===== src/rtl/mac_layer_seq.sv =====
// mac_layer_seq: sequences one MLP layer on a single mac instance.
// For each output neuron it clears the accumulator, streams n_in (x, w) operand
// pairs from sync-read RAMs, drains the DSP pipeline, and presents the sum on a
// valid/ready output. The layer FSM above it sees a start/done interface.
// Optional feature macro: RELU_EN -- when defined, the captured neuron result
// goes through ReLU (a negative mac_dout stores 0).
// MAC_LAT must be at least 1.
module mac_layer_seq #(
  parameter int ADDR_W  = 10,
  parameter int CNT_W   = 10,
  parameter int MAC_LAT = 2,
  parameter int DOUT_W  = 27
) (
  input  logic              clk,
  input  logic              rstn,
  input  logic              start,
  input  logic [CNT_W-1:0]  cfg_n_in,
  input  logic [CNT_W-1:0]  cfg_n_out,
  output logic              busy,
  output logic              done,
  output logic [ADDR_W-1:0] x_addr,
  output logic [ADDR_W-1:0] w_addr,
  output logic              mac_clear,
  output logic              mac_en,
  output logic              mac_xzero,
  input  logic [DOUT_W-1:0] mac_dout,
  output logic [DOUT_W-1:0] out_data,
  output logic [CNT_W-1:0]  out_idx,
  output logic              out_valid,
  input  logic              out_ready
);

  localparam int DW = (MAC_LAT > 1) ? $clog2(MAC_LAT) : 1;

  typedef enum logic [2:0] {
    S_IDLE,
    S_CLR,
    S_FEED,
    S_DRAIN,
    S_OUT,
    S_FIN
  } state_t;

  state_t state_q, state_d;

  logic [CNT_W-1:0]  n_in_q, n_in_d;
  logic [CNT_W-1:0]  n_out_q, n_out_d;
  logic [CNT_W-1:0]  cnt_q, cnt_d;
  logic [DW-1:0]     dcnt_q, dcnt_d;
  logic [ADDR_W-1:0] wbase_q, wbase_d;

  logic              busy_q, busy_d;
  logic              done_q, done_d;
  logic              mac_clear_q, mac_clear_d;
  logic              mac_en_q, mac_en_d;
  logic              mac_xzero_q, mac_xzero_d;
  logic [ADDR_W-1:0] x_addr_q, x_addr_d;
  logic [ADDR_W-1:0] w_addr_q, w_addr_d;
  logic [DOUT_W-1:0] out_data_q, out_data_d;
  logic [CNT_W-1:0]  out_idx_q, out_idx_d;
  logic              out_valid_q, out_valid_d;

  logic              cfg_zero;
  logic              feed_last;
  logic              drain_last;
  logic              x_at_last;
  logic              more_neurons;
  logic [CNT_W:0]    idx_next;
  logic [ADDR_W-1:0] n_in_addr;
  logic [DOUT_W-1:0] captured;

  assign cfg_zero     = (cfg_n_in == '0) || (cfg_n_out == '0);
  assign feed_last    = (cnt_q == (n_in_q - CNT_W'(1)));
  assign drain_last   = (dcnt_q == DW'(MAC_LAT - 1));
  assign x_at_last    = (x_addr_q == ADDR_W'(n_in_q - CNT_W'(1)));
  assign idx_next     = {1'b0, out_idx_q} + (CNT_W+1)'(1);
  assign more_neurons = (idx_next < {1'b0, n_out_q});
  assign n_in_addr    = ADDR_W'(n_in_q);

  // Value loaded into out_data when entering OUT.
  always_comb begin
`ifdef RELU_EN
    captured = mac_dout[DOUT_W-1] ? '0 : mac_dout;
`else
    captured = mac_dout;
`endif
  end

  // State register.
  always_ff @(posedge clk or negedge rstn) begin
    if (!rstn) state_q <= S_IDLE;
    else       state_q <= state_d;
  end

  // Next-state and next-output logic; every output is registered, so it is
  // computed here for the state being entered.
  always_comb begin
    state_d     = state_q;
    n_in_d      = n_in_q;
    n_out_d     = n_out_q;
    cnt_d       = cnt_q;
    dcnt_d      = dcnt_q;
    wbase_d     = wbase_q;
    x_addr_d    = x_addr_q;
    w_addr_d    = w_addr_q;
    out_data_d  = out_data_q;
    out_idx_d   = out_idx_q;
    out_valid_d = out_valid_q;
    done_d      = 1'b0;
    mac_clear_d = 1'b0;
    mac_en_d    = 1'b0;
    mac_xzero_d = 1'b0;

    case (state_q)
      S_IDLE: begin
        if (start) begin
          n_in_d    = cfg_n_in;
          n_out_d   = cfg_n_out;
          out_idx_d = '0;
          wbase_d   = '0;
          if (cfg_zero) begin
            state_d = S_FIN;
            done_d  = 1'b1;
          end else begin
            state_d     = S_CLR;
            mac_clear_d = 1'b1;
            x_addr_d    = '0;
            w_addr_d    = '0;
          end
        end
      end

      S_CLR: begin
        state_d  = S_FEED;
        mac_en_d = 1'b1;
        cnt_d    = '0;
        if (!x_at_last) begin
          x_addr_d = x_addr_q + ADDR_W'(1);
          w_addr_d = w_addr_q + ADDR_W'(1);
        end
      end

      // Operand addresses run one cycle ahead of the consumed data and hold
      // at the last element once it has been issued.
      S_FEED: begin
        mac_en_d = 1'b1;
        if (feed_last) begin
          state_d     = S_DRAIN;
          mac_xzero_d = 1'b1;
          dcnt_d      = '0;
        end else begin
          cnt_d = cnt_q + CNT_W'(1);
          if (!x_at_last) begin
            x_addr_d = x_addr_q + ADDR_W'(1);
            w_addr_d = w_addr_q + ADDR_W'(1);
          end
        end
      end

      S_DRAIN: begin
        if (drain_last) begin
          state_d     = S_OUT;
          out_valid_d = 1'b1;
          out_data_d  = captured;
        end else begin
          mac_en_d    = 1'b1;
          mac_xzero_d = 1'b1;
          dcnt_d      = dcnt_q + DW'(1);
        end
      end

      S_OUT: begin
        if (out_ready) begin
          out_valid_d = 1'b0;
          if (more_neurons) begin
            state_d     = S_CLR;
            out_idx_d   = idx_next[CNT_W-1:0];
            wbase_d     = wbase_q + n_in_addr;
            mac_clear_d = 1'b1;
            x_addr_d    = '0;
            w_addr_d    = wbase_q + n_in_addr;
          end else begin
            state_d = S_FIN;
            done_d  = 1'b1;
          end
        end
      end

      S_FIN: begin
        state_d = S_IDLE;
      end

      default: begin
        state_d = S_IDLE;
      end
    endcase

    busy_d = (state_d != S_IDLE);
  end

  // Datapath and output registers.
  always_ff @(posedge clk or negedge rstn) begin
    if (!rstn) begin
      n_in_q      <= '0;
      n_out_q     <= '0;
      cnt_q       <= '0;
      dcnt_q      <= '0;
      wbase_q     <= '0;
      busy_q      <= 1'b0;
      done_q      <= 1'b0;
      mac_clear_q <= 1'b0;
      mac_en_q    <= 1'b0;
      mac_xzero_q <= 1'b0;
      x_addr_q    <= '0;
      w_addr_q    <= '0;
      out_data_q  <= '0;
      out_idx_q   <= '0;
      out_valid_q <= 1'b0;
    end else begin
      n_in_q      <= n_in_d;
      n_out_q     <= n_out_d;
      cnt_q       <= cnt_d;
      dcnt_q      <= dcnt_d;
      wbase_q     <= wbase_d;
      busy_q      <= busy_d;
      done_q      <= done_d;
      mac_clear_q <= mac_clear_d;
      mac_en_q    <= mac_en_d;
      mac_xzero_q <= mac_xzero_d;
      x_addr_q    <= x_addr_d;
      w_addr_q    <= w_addr_d;
      out_data_q  <= out_data_d;
      out_idx_q   <= out_idx_d;
      out_valid_q <= out_valid_d;
    end
  end

  assign busy      = busy_q;
  assign done      = done_q;
  assign mac_clear = mac_clear_q;
  assign mac_en    = mac_en_q;
  assign mac_xzero = mac_xzero_q;
  assign x_addr    = x_addr_q;
  assign w_addr    = w_addr_q;
  assign out_data  = out_data_q;
  assign out_idx   = out_idx_q;
  assign out_valid = out_valid_q;

endmodule

===== config.mk =====
export PLATFORM = asap7
export DESIGN_NAME = mac_layer_seq
export DESIGN_NICKNAME = d
export VERILOG_FILES = /design/src/rtl/mac_layer_seq.sv
export SDC_FILE = /design/constraint.sdc
export NUM_CORES = 1
export LEC_CHECK = 0
export ABC_AREA = 1
export ABC_CLOCK_PERIOD_IN_PS = 289
export BUFFER_PORTS_ARGS = -buffer_cell BUFx2_ASAP7_75t_R
export CAP_MARGIN = 20
export CORE_MARGIN = 2.5
export CORE_UTILIZATION = 23
export CORNER = BC
export DETAILED_ROUTE_END_ITERATION = 7
export PLACE_DENSITY_LB_ADDON = 0.08
export SLEW_MARGIN = 25
export SYNTH_ARGS = -nofsm -noshare
export SYNTH_HDL_FRONTEND = slang
export SYNTH_SLANG_ARGS = --single-unit

===== constraint.sdc =====
# times in ps, capacitances in fF
create_clock -name clk -period 289 [get_ports clk]
set_input_delay 28.9 -clock clk [delete_from_list [all_inputs] [get_ports clk]]
set_output_delay 28.9 -clock clk [all_outputs]
set_load 2 [all_outputs]

==> results of run 1 <==
[cells by family (layout without fill, tap and decap cells)]
group                    Yosys count  in the layout  share of synthesized area, %
AND/OR/NAND/NOR                  340            341                          31.2
AO/OA/AOI/OAI                    194            194                          18.8
buffers and inverters            169            384                          8.30
flip-flops                       106            106                          36.8
XOR/XNOR                          30             30                          4.40
adder cells (fa/ha/maj)            3              3                         0.494
other                              1            106                        0.0400
[metrics by stage]
step | setup WS, ps | power, uW | setup TNS [ps] | hold slack [ps] | std cells
floorplan | -19.1 | 2550 | -551 | 12.0 | 948
global placement | 1.47 | 3100 | 0 | 41.6 | 1257
detailed placement | -0.743 | 3090 | -1.25 | 41.6 | 1257
CTS | -0.0801 | 3570 | -0.0801 | 0.312 | 1315
global route | -11.3 | 3770 | -267 | 0.431 | 1324
finish | 0.548 | 3600 | 0 | 2.57 | 1324
[sequential cells by signal, indices dropped and copies added (netlist names), 2 cells and up]
name and cells:
out_data 27, w_addr 10, wbase_q 10, cnt_q 10
n_out_q 10, n_in_addr 10, state_q 2, out_idx 10
x_addr 10
[worst max-delay path by stage]
stage          cells after the start          from         end
6_report                          15    out_idx[2]  out_idx[6]
5_1_grt                           16    out_idx[2]  out_idx[5]
4_1_cts                           14    out_idx[2]  wbase_q[1]
3_5_place_dp                      14    out_idx[3]  out_idx[9]
3_3_place_gp                      14    out_idx[2]  wbase_q[9]
2_1_floorplan                     13  n_in_addr[1]    cnt_q[2]
[area by class of cell]
cell class | count | area, um2
Clock buffer | 10 | 1.81
Clock inverter | 6 | 1.56
Fill cell | 2304 | 330
Inverter | 130 | 5.77
Multi-Input combinational cell | 568 | 61.3
Sequential cell | 106 | 40.2
Tap cell | 160 | 4.67
Tie cell | 106 | 4.64
Timing Repair Buffer | 238 | 20.0
[power groups by stage]
stage	logic, uW	clock network (uW)	registers (uW)
after floorplan	1730	0	827
after global placement	2260	0	840
after detailed placement	2250	0	839
after CTS	2300	444	827
after global routing	2480	461	837
final	2340	429	825
[cells in the final DEF (no fill, tap or decap), types with 4 or more instances in the layout]
cell	netlist	final
NOR2x1_ASAP7_75t_R	78	75
AOI21x1_ASAP7_75t_R	29	29
BUFx6f_ASAP7_75t_R	2	19
XOR2x2_ASAP7_75t_R	28	28
BUFx3_ASAP7_75t_R	5	69
OAI22x1_ASAP7_75t_R	4	4
NOR2x2_ASAP7_75t_R	4	8
BUFx2_ASAP7_75t_R	30	148
BUFx8_ASAP7_75t_R	0	9
OR4x1_ASAP7_75t_R	10	10
TIEHIx1_ASAP7_75t_R	1	106
OAI21x1_ASAP7_75t_R	76	76
NAND2x1_ASAP7_75t_R	105	90
NAND3x1_ASAP7_75t_R	32	31
AND2x2_ASAP7_75t_R	18	18
DFFASRHQNx1_ASAP7_75t_R	106	106
INVx1_ASAP7_75t_R	126	126
AO21x1_ASAP7_75t_R	72	72
NAND2x2_ASAP7_75t_R	5	20
AND3x1_ASAP7_75t_R	73	73
OA21x2_ASAP7_75t_R	7	7
NOR3x1_ASAP7_75t_R	9	9
[what timing repair did]
item,in CTS,in global routing
cloned,1,5
hold endpoints to repair,53,0
hold buffers,34,0
resized for setup,2,26
setup endpoints to repair,10,52
setup buffers,7,4
pin swaps,6,20
[critical path: stages, from the launching register on]
cell and delay (ps):
DFFASRHQNx1_ASAP7_75t_R 47, NOR2x1_ASAP7_75t_R 17, NAND2x2_ASAP7_75t_R 17, NOR2x2_ASAP7_75t_R 15
AND2x4_ASAP7_75t_R 20, XOR2x2_ASAP7_75t_R 26, OAI21x1_ASAP7_75t_R 10, INVx2_ASAP7_75t_R 9
AO21x2_ASAP7_75t_R 20, INVx2_ASAP7_75t_R 8, NAND2x1_ASAP7_75t_R 10, OAI21x1_ASAP7_75t_R 21
INVx4_ASAP7_75t_R 15, BUFx12f_ASAP7_75t_R 17, NAND2x1_ASAP7_75t_R 9, OAI21x1_ASAP7_75t_R 6
[cell usage after synthesis, types with 3 or more instances]
library cell,n
AND3x1_ASAP7_75t_R,73
AOI21x1_ASAP7_75t_R,29
OAI22x1_ASAP7_75t_R,4
XOR2x2_ASAP7_75t_R,28
NAND2x1_ASAP7_75t_R,105
NOR2x1_ASAP7_75t_R,78
INVx2_ASAP7_75t_R,3
NOR2x2_ASAP7_75t_R,4
NAND2x2_ASAP7_75t_R,5
INVx1_ASAP7_75t_R,126
OR4x1_ASAP7_75t_R,10
AND2x2_ASAP7_75t_R,18
BUFx3_ASAP7_75t_R,5
OA21x2_ASAP7_75t_R,7
OAI21x1_ASAP7_75t_R,76
AO32x1_ASAP7_75t_R,3
AO21x1_ASAP7_75t_R,72
DFFASRHQNx1_ASAP7_75t_R,106
NAND3x1_ASAP7_75t_R,32
NOR3x1_ASAP7_75t_R,9
BUFx2_ASAP7_75t_R,30
[per-layer routing]
metal,vias up,track usage [%]
M4,77,2.55
M2,4619,11.6
M3,260,10.1
M1,3225,-
M7,-,0
M6,0,0
M5,0,1.44
==> impl_summary.txt, run 1 <==
----------------------------------------------------
[STA]
  Slew margin rel. ... 63.3%
  Unrepaired setup endpoints after global routing ... yes
  Clock skew after layout ... 3.80 ps
  Maximum operating frequency ... 3470 MHz
  Min Tclk post-route ... 288 ps
  Final hold vios ... 0
  Final Max Tran Viols ... 0
  Final setup violating endpoints ... 0
  Fin crit share ... 99.8%
  Slew at the pin closest to its max-slew limit ... 117 ps

[Worst setup path]
  Setup crit end kind ... flip-flop
  Type of origin of the critical path ... flip-flop
  Path type of the worst setup path ... flip-flop to flip-flop
  Crit path DAT ... 321 ps
  Data required time of the worst path ... 321 ps
  Setup slack on the worst flop-to-flop path ... 0.5 ps
  Largest fanout on the critical path ... 8
  Crit Reg-Reg Startpoint ... out_idx[2]
  Endpoint of the worst register-to-register path ... out_idx[6]
  Worst-case reg-to-reg path depth ... 15

[Placed design]
  Weighted congestion at the end of routability-driven global placement ... 0.529
  Port Buffer Count ... 113
  Area after DPL ... 131 um2
  Estimated wirelength of the detail-placed design ... 2440 um

[Detailed routing]
  M4 Routed Length ... 232 um
  Vias/cell ... 6.18
  Average routed wire per standard cell ... 2.38 um
  Initial DRC Count ... 123
  Total routed wirelength ... 3150 um
  DR WL M3 ... 1500 um
  Detailed-router iteration count before antenna repair ... 4
  Number of routed nets with antenna violations ... 0
  Post-route DRC ... 0
  Highest routed metal layer ... M5
  M2 wire length ... 1320 um
  Routed via count ... 8181

[Global route]
  Number of global-route vias before repair ... 7819
  Pin count of the biggest net entering global routing ... 41
  Global-route wire length before repair ... 4670 um
  Global routing usage summed across all routing layers ... 5.26%
  Grt ovf ... 0

[Logic synthesis]
  Fraction of post-synthesis cell area in the top cell type by area ... 36.8%
  Total number of yosys warnings ... 1
  Asr flop ratio synth ... 100%
  Synthesis-stage register bit count ... 106
  Count of different cell masters after synthesis ... 35
  Area of the mapped netlist ... 109 um2
  Post-synth top flop ... DFFASRHQNx1_ASAP7_75t_R
  Avg Inst Size Synth ... 0.130 um2
  Sequential element share of the synthesized area ... 36.8%
  Cell types occupying the most area after synthesis ... DFFASRHQNx1_ASAP7_75t_R 37%, NAND2x1_ASAP7_75t_R 8.4%, OAI21x1_ASAP7_75t_R 8.1%
  Dominant cell type by area after synthesis ... DFFASRHQNx1_ASAP7_75t_R
  Post-synthesis instance total ... 843

[Floorplanning]
  Chip Width ... 26.8 um
  Ports placed on the boundary ... 114
  Die ar. ... 718 um2
  Standard-cell row count ... 80
  Initial core utilization ... 23.3%
  Standard cell core area ... 470 um2
  Die height ... 26.8 um

[Pwr]
  Relative contribution of sequential cells to total power ... 22.9%
  Static Leakage ... 0.0762 uW
  IR Drop Worst-Case VDD ... 7.48 mV
  Share of total power consumed by net switching ... 48.3%
  Cell internal pwr ... 1860 uW
  Switch Pwr ... 1740 uW
  Combinational power share ... 65.1%
  Power density over the cells ... 25700 nW/um2
  Part of the total power dissipated in the clock network ... 11.9%

[Layout]
  Post-layout net count ... 1212
  Antenna diode count ... 0
  Core utilization of the finished layout ... 29.8%
  Fraction of layout instances using a drive strength above 1 ... 30.1%
  Layout-stage area growth over the synthesis result ... 28.0%
  Final Cell Area ... 140 um2

[Job]
  Max capacitance violation total ... 0

[Clock tree]
  CTS Buf Count ... 9
  Worst skew pair latency ... 47 ps
  Number of H-tree levels ... 3
  Number of buffers on the longest clock path ... 2
  Clock net sink count ... 106
  Cell chosen for the clock root ... BUFx8_ASAP7_75t_R
  CTS clk-pin slew, worst paths ... 18 ps
  CTS tree ... built

[Run status]
  Result of the run ... completed

[Hold path]
  Min-delay worst type ... input pin to async pin

----------------------------------------------------
Note: power is estimated with default switching activity, not from simulation.
==> run 2: changes to the inputs <==
--- a/config.mk
+++ b/config.mk
@@ -11,5 +11,5 @@
 export CAP_MARGIN = 20
-export CORE_MARGIN = 2.5
 export CORE_UTILIZATION = 23
 export CORNER = BC
+export CTS_BUF_LIST = BUFx4_ASAP7_75t_R
 export DETAILED_ROUTE_END_ITERATION = 7
==> constraint.sdc (replaced) <==
# times in ps, capacitances in fF
create_clock -name clk -period 289 [get_ports clk]
set_input_delay 14.45 -clock clk [delete_from_list [all_inputs] [get_ports clk]]
set_output_delay 14.45 -clock clk [all_outputs]
set_load 2 [all_outputs]
==> impl_summary.txt, run 2 (same netlist as run 1, synthesis figures left out) <==
----------------------------------------------------
[Run status]
  Result of the run ... finished, violations left
  Violated checks ... negative setup slack

[Hold path]
  Number of cells on the worst hold path ... 3
  Endpoint of the worst hold-timing path ... n_in_addr[2]
  Min-delay worst type ... input pin to flip-flop
  Hold_sp ... start

[Floorplanning]
  Initial core utilization ... 23.3%
  Ports placed on the boundary ... 114
  Chip Width ... 23.8 um
  Standard-cell row count ... 80
  Standard cell core area ... 470 um2
  Die ar. ... 566 um2
  Die height ... 23.8 um

[Pwr]
  Combinational power share ... 68.6%
  Share of total power consumed by net switching ... 48.2%
  Relative contribution of sequential cells to total power ... 22.6%
  Power density over the cells ... 24400 nW/um2
  Cell internal pwr ... 1880 uW
  IR Drop Worst-Case VDD ... 5.92 mV
  Part of the total power dissipated in the clock network ... 8.7%
  Switch Pwr ... 1740 uW
  Static Leakage ... 0.0818 uW

[Worst setup path]
  Setup crit end kind ... flip-flop
  Crit Reg-Reg Startpoint ... out_idx[3]
  Data required time of the worst path ... 330 ps
  Crit path DAT ... 331 ps
  Endpoint of the worst register-to-register path ... wbase_q[7]
  Type of origin of the critical path ... flip-flop
  Setup slack on the worst flop-to-flop path ... -1 ps
  Worst-case reg-to-reg path depth ... 14
  Largest fanout on the critical path ... 5
  Path type of the worst setup path ... flip-flop to flip-flop

[Clock tree]
  CTS clk-pin slew, worst paths ... 26 ps
  Number of H-tree levels ... 3
  Worst skew pair latency ... 56 ps
  Number of buffers on the longest clock path ... 2
  CTS tree ... built
  CTS Buf Count ... 9
  Cell chosen for the clock root ... BUFx4_ASAP7_75t_R
  Clock net sink count ... 106

[Global route]
  Number of global-route vias before repair ... 8316
  Grt ovf ... 0
  Global-route wire length before repair ... 4480 um
  Global routing usage summed across all routing layers ... 6.43%
  Pin count of the biggest net entering global routing ... 34

[Detailed routing]
  Routed via count ... 8611
  Detailed-router iteration count before antenna repair ... 3
  Number of routed nets with antenna violations ... 0
  Average routed wire per standard cell ... 2.06 um
  Initial DRC Count ... 97
  Vias/cell ... 5.98
  Post-route DRC ... 0
  Total routed wirelength ... 2960 um

[Placed design]
  # placed instances ... 1262
  Estimated wirelength of the detail-placed design ... 2260 um
  Weighted congestion at the end of routability-driven global placement ... 0.530
  Area after DPL ... 132 um2
  Port Buffer Count ... 113
  Worst slack at placement ... 0.434 ps

[STA]
  Final Max Tran Viols ... 0
  Slew at the pin closest to its max-slew limit ... 91.3 ps
  Fin crit share ... 100%
  Min Tclk post-route ... 290 ps
  Maximum operating frequency ... 3440 MHz
  Unrepaired setup endpoints after global routing ... yes
  Crit path setup slack, layout ... -1.28 ps
  Final hold vios ... 0
  Clock skew after layout ... 5.25 ps
  Slew margin rel. ... 71.5%
  Final setup violating endpoints ... 7
  Setup TNS Final ... -6.10 ps

[Layout]
  Most common cell after layout, fill and taps aside ... BUFx2_ASAP7_75t_R
  Number of flip-flops under the largest register name ... 27
  Highest-count cells in the layout ignoring fill and taps ... 257 x BUFx2_ASAP7_75t_R, 126 x INVx1_ASAP7_75t_R, 106 x DFFASRHQNx1_ASAP7_75t_R, 106 x TIEHIx1_ASAP7_75t_R, 87 x NAND2x1_ASAP7_75t_R
  Register area ... 40.2 um2
  Post-layout net count ... 1328
  Final Cell Area ... 148 um2
  Layout-stage area growth over the synthesis result ... 35.5%
  Post-route insts no fill ... 1440
  Filler cell count in the final layout ... 2368
  Antenna diode count ... 0
  Core utilization of the finished layout ... 31.5%
  Fraction of layout instances using a drive strength above 1 ... 36.7%
  Area taken by multi-input logic gates ... 61.7 um2

[Job]
  Max capacitance violation total ... 0

----------------------------------------------------
run 2: cell count changes in the layout (fill, tap and decap cells not counted), moves of 3 or more:
| cell | change |
|---|---|
| BUFx8_ASAP7_75t_R | -9 |
| BUFx2_ASAP7_75t_R | +109 |
| NAND2x2_ASAP7_75t_R | +3 |
| NAND2x1_ASAP7_75t_R | -3 |
| BUFx4_ASAP7_75t_R | +10 |
run 2: worst max-delay path, stage by stage (launching register included):
cell and delay, ps:
DFFASRHQNx1_ASAP7_75t_R 47, NOR2x1_ASAP7_75t_R 17, NAND2x2_ASAP7_75t_R 17, NOR2x2_ASAP7_75t_R 15
AND2x4_ASAP7_75t_R 21, XOR2x2_ASAP7_75t_R 22, OAI21x1_ASAP7_75t_R 13, INVx2_ASAP7_75t_R 7
AO21x2_ASAP7_75t_R 22, INVx2_ASAP7_75t_R 9, NAND2x1_ASAP7_75t_R 8, OAI21x1_ASAP7_75t_R 29
BUFx4f_ASAP7_75t_R 28, NAND2x2_ASAP7_75t_R 8, OAI21x1_ASAP7_75t_R 6
run 2: cell type report:
class                           count  area share [%]
Tap cell                          160            3.15
Timing Repair Buffer              354            19.5
Clock buffer                       10           0.689
Sequential cell                   106            27.1
Clock inverter                      6           0.817
Tie cell                          106            3.13
Inverter                          130            3.90
Multi-Input combinational cell    568            41.7
run 2: power groups by stage:
| stage | Sequential [uW] | Clock, uW | Combinational, uW |
|---|---|---|---|
| CTS | 821 | 331 | 2360 |
| global route | 830 | 348 | 2610 |
| floorplan | 827 | 0 | 1730 |
| finish | 819 | 317 | 2480 |
| detailed placement | 835 | 0 | 2240 |
| global placement | 836 | 0 | 2240 |
run 2: repair_timing:
action | in CTS | in global routing
hold buffers | 144 | 0
endpoints found under the hold margin | 74 | 0
pin swaps | 3 | 20
resized for setup | 2 | 44
gates cloned | 2 | 5
setup endpoints to repair | 5 | 49
setup buffers | 5 | 6
run 2: how the worst max path moves through the flow:
| stage | slack [ps] | cells past startpoint | start | endpoint |
|---|---|---|---|---|
| floorplan | -19 | 13 | n_in_addr[1] | cnt_q[2] |
| global placement | 3 | 14 | out_idx[3] | wbase_q[8] |
| detailed placement | 0.4 | 14 | out_idx[3] | wbase_q[8] |
| CTS | 0.2 | 14 | out_idx[2] | wbase_q[8] |
| global route | -11 | 14 | out_idx[3] | wbase_q[8] |
| finish | -1 | 14 | out_idx[3] | wbase_q[7] |
run 2: layer usage:
metal / vias to the layer above / wire [um] / global-route usage, %
M1: 3456 / - / -
M2: 4831 / 1270 / 14.7
M3: 248 / 1460 / 13.0
M4: 76 / 142 / 2.02
M5: 0 / 80 / 1.53
M6: 0 / 0 / 0
M7: - / 0 / 0
run 2: stage by stage:
step	hold slack, ps	power, uW
4_1_cts	1.47	3520
3_5_place_dp	28.2	3070
5_1_grt	1.19	3790
6_report	7.11	3620
3_3_place_gp	29.8	3080
2_1_floorplan	-2.45	2550
==> run 3: changes to the inputs <==
- CTS_BUF_LIST: BUFx4_ASAP7_75t_R -> BUFx2_ASAP7_75t_R BUFx4_ASAP7_75t_R BUFx8_ASAP7_75t_R
==> impl_summary.txt, run 3 (same netlist as run 1, synthesis figures left out) <==
----------------------------------------------------
[Worst setup path]
  Setup slack on the worst flop-to-flop path ... 2 ps
  Largest fanout on the critical path ... 5
  Setup crit end kind ... flip-flop
  Worst-case reg-to-reg path depth ... 14
  CP bufs+invs ... 3
  Critical path, cell by cell ... NOR2x1, NAND2x2, NOR2x2, AND2x4, XOR2x2, OAI21x1, INVx2, AO21x2, INVx2, NAND2x1, OAI21x1, BUFx4f, NAND2x2, OAI21x1
  Endpoint of the worst register-to-register path ... wbase_q[8]
  Kind of cell adding the most delay to the critical path ... simple AND/OR/NAND/NOR gates
  Crit Reg-Reg Startpoint ... out_idx[3]
  Crit path DAT ... 317 ps
  Cell mode on critical path ... OAI21x1_ASAP7_75t_R
  Slowest cell on the critical path ... DFFASRHQNx1_ASAP7_75t_R
  Path type of the worst setup path ... flip-flop to flip-flop
  Data required time of the worst path ... 319 ps
  Max stage delay on crit path ... 45 ps
  Type of origin of the critical path ... flip-flop

[Floorplanning]
  Chip Width ... 23.8 um
  Ports placed on the boundary ... 114
  Standard cell core area ... 470 um2
  Die ar. ... 566 um2
  Die height ... 23.8 um
  Standard-cell row count ... 80
  Initial core utilization ... 23.3%

[Job]
  Max capacitance violation total ... 0

[STA]
  Final hold vios ... 0
  Setup TNS Final ... 0 ps
  Min Tclk post-route ... 287 ps
  Maximum operating frequency ... 3480 MHz
  Slew margin rel. ... 71.4%
  Unrepaired setup endpoints after global routing ... yes
  Post-Route Hold Slack ... 4.83 ps
  Final setup violating endpoints ... 0
  Clock skew after layout ... 3.77 ps
  Slew at the pin closest to its max-slew limit ... 91.4 ps
  Final Max Tran Viols ... 0
  Fin crit share ... 99.4%

[Layout]
  Number of flip-flops under the largest register name ... 27
  Highest-count cells in the layout ignoring fill and taps ... 202 x BUFx2_ASAP7_75t_R, 126 x INVx1_ASAP7_75t_R, 106 x DFFASRHQNx1_ASAP7_75t_R, 106 x TIEHIx1_ASAP7_75t_R, 89 x NAND2x1_ASAP7_75t_R
  Layout-stage area growth over the synthesis result ... 32.6%
  Post-layout net count ... 1271
  Final Cell Area ... 145 um2
  Antenna diode count ... 0
  Fraction of layout instances using a drive strength above 1 ... 34.1%
  Most common cell after layout, fill and taps aside ... BUFx2_ASAP7_75t_R
  Core utilization of the finished layout ... 30.8%

[Detailed routing]
  Initial DRC Count ... 111
  Detailed-router iteration count before antenna repair ... 4
  Post-route DRC ... 0
  Total routed wirelength ... 2920 um
  Vias/cell ... 6.02
  Average routed wire per standard cell ... 2.11 um
  Number of routed nets with antenna violations ... 0
  Routed via count ... 8320

[Run status]
  Result of the run ... completed

[Clock tree]
  CTS Buf Count ... 9
  Cell chosen for the clock root ... BUFx8_ASAP7_75t_R
  CTS clk-pin slew, worst paths ... 17 ps
  Number of H-tree levels ... 3
  Worst skew pair latency ... 46 ps
  Clock net sink count ... 106
  CTS tree ... built
  Number of buffers on the longest clock path ... 2

[Placed design]
  Area after DPL ... 132 um2
  Weighted congestion at the end of routability-driven global placement ... 0.530
  Port Buffer Count ... 113
  Estimated wirelength of the detail-placed design ... 2260 um

[Pwr]
  IR Drop Worst-Case VDD ... 5.58 mV
  Power density over the cells ... 25100 nW/um2
  Static Leakage ... 0.0794 uW

[Global route]
  Global-route wire length before repair ... 4410 um
  Grt ovf ... 0
  Pin count of the biggest net entering global routing ... 34
  Number of global-route vias before repair ... 8012
  Global routing usage summed across all routing layers ... 6.34%

[Hold path]
  Min-delay worst type ... input pin to flip-flop
  Number of cells on the worst hold path ... 4
  Hold_sp ... cfg_n_in[6]
  Endpoint of the worst hold-timing path ... n_in_addr[6]

----------------------------------------------------
run 3: cell count changes in the layout (fill, tap and decap cells not counted), sizes merged:
cell  before  now
INV      133  132
BUF      364  308
run 3: cell type report:
type / count / area [um2]
repair buffers: 297 / 24.4
clock inverters: 5 / 1.15
multi-input cells: 568 / 62.3
well taps: 160 / 4.67
flip-flops and latches: 106 / 40.2
clock buffers: 11 / 1.82
tie cells: 106 / 4.64
fillers: 2332 / 325
inverters: 130 / 5.77
run 3: per-layer routing:
layer / GRT usage [%] / wire length (um) / vias up
M1: - / - / 3336
M2: 14.7 / 1270 / 4681
M3: 12.7 / 1430 / 228
M4: 2.02 / 141 / 75
M5: 1.51 / 80 / 0
M6: 0 / 0 / 0
M7: 0 / 0 / -
run 3: worst max path at each step:
stage | start | end | cells after the start
after CTS | out_idx[2] | wbase_q[8] | 14
final | out_idx[3] | wbase_q[8] | 14
after detailed placement | out_idx[3] | wbase_q[8] | 14
after floorplan | n_in_addr[1] | cnt_q[2] | 13
after global placement | out_idx[3] | wbase_q[8] | 14
after global routing | n_in_addr[0] | w_addr[3] | 13
run 3: where the power goes:
| part | switching (uW) | internal (uW) |
|---|---|---|
| Combinational | 1400 | 1010 |
| Sequential | 122 | 699 |
| Clock | 222 | 176 |
run 3: what timing repair did:
| item | CTS | global route |
|---|---|---|
| hold endpoints to repair | 65 | 0 |
| resized for setup | 2 | 42 |
| gates cloned | 1 | 5 |
| pin swaps | 2 | 15 |
| setup buffers | 5 | 6 |
| endpoints found under the setup margin | 5 | 49 |
| hold buffers | 88 | 0 |
run 3: worst reg2reg max path: stages, from the launching register on:
cell and delay [ps]:
DFFASRHQNx1_ASAP7_75t_R 45, NOR2x1_ASAP7_75t_R 18, NAND2x2_ASAP7_75t_R 16, NOR2x2_ASAP7_75t_R 15, AND2x4_ASAP7_75t_R 22, XOR2x2_ASAP7_75t_R 22
OAI21x1_ASAP7_75t_R 13, INVx2_ASAP7_75t_R 7, AO21x2_ASAP7_75t_R 22, INVx2_ASAP7_75t_R 9, NAND2x1_ASAP7_75t_R 8, OAI21x1_ASAP7_75t_R 29
BUFx4f_ASAP7_75t_R 30, NAND2x2_ASAP7_75t_R 9, OAI21x1_ASAP7_75t_R 6
run 3: per-stage QoR:
step	setup slack (ps)	power, uW	std cells
final	1.85	3630	1383
after global routing	-8.20	3800	1383
after CTS	0.0588	3540	1372
after detailed placement	0.434	3070	1262
after global placement	2.53	3080	1262
after floorplan	-19.1	2550	948
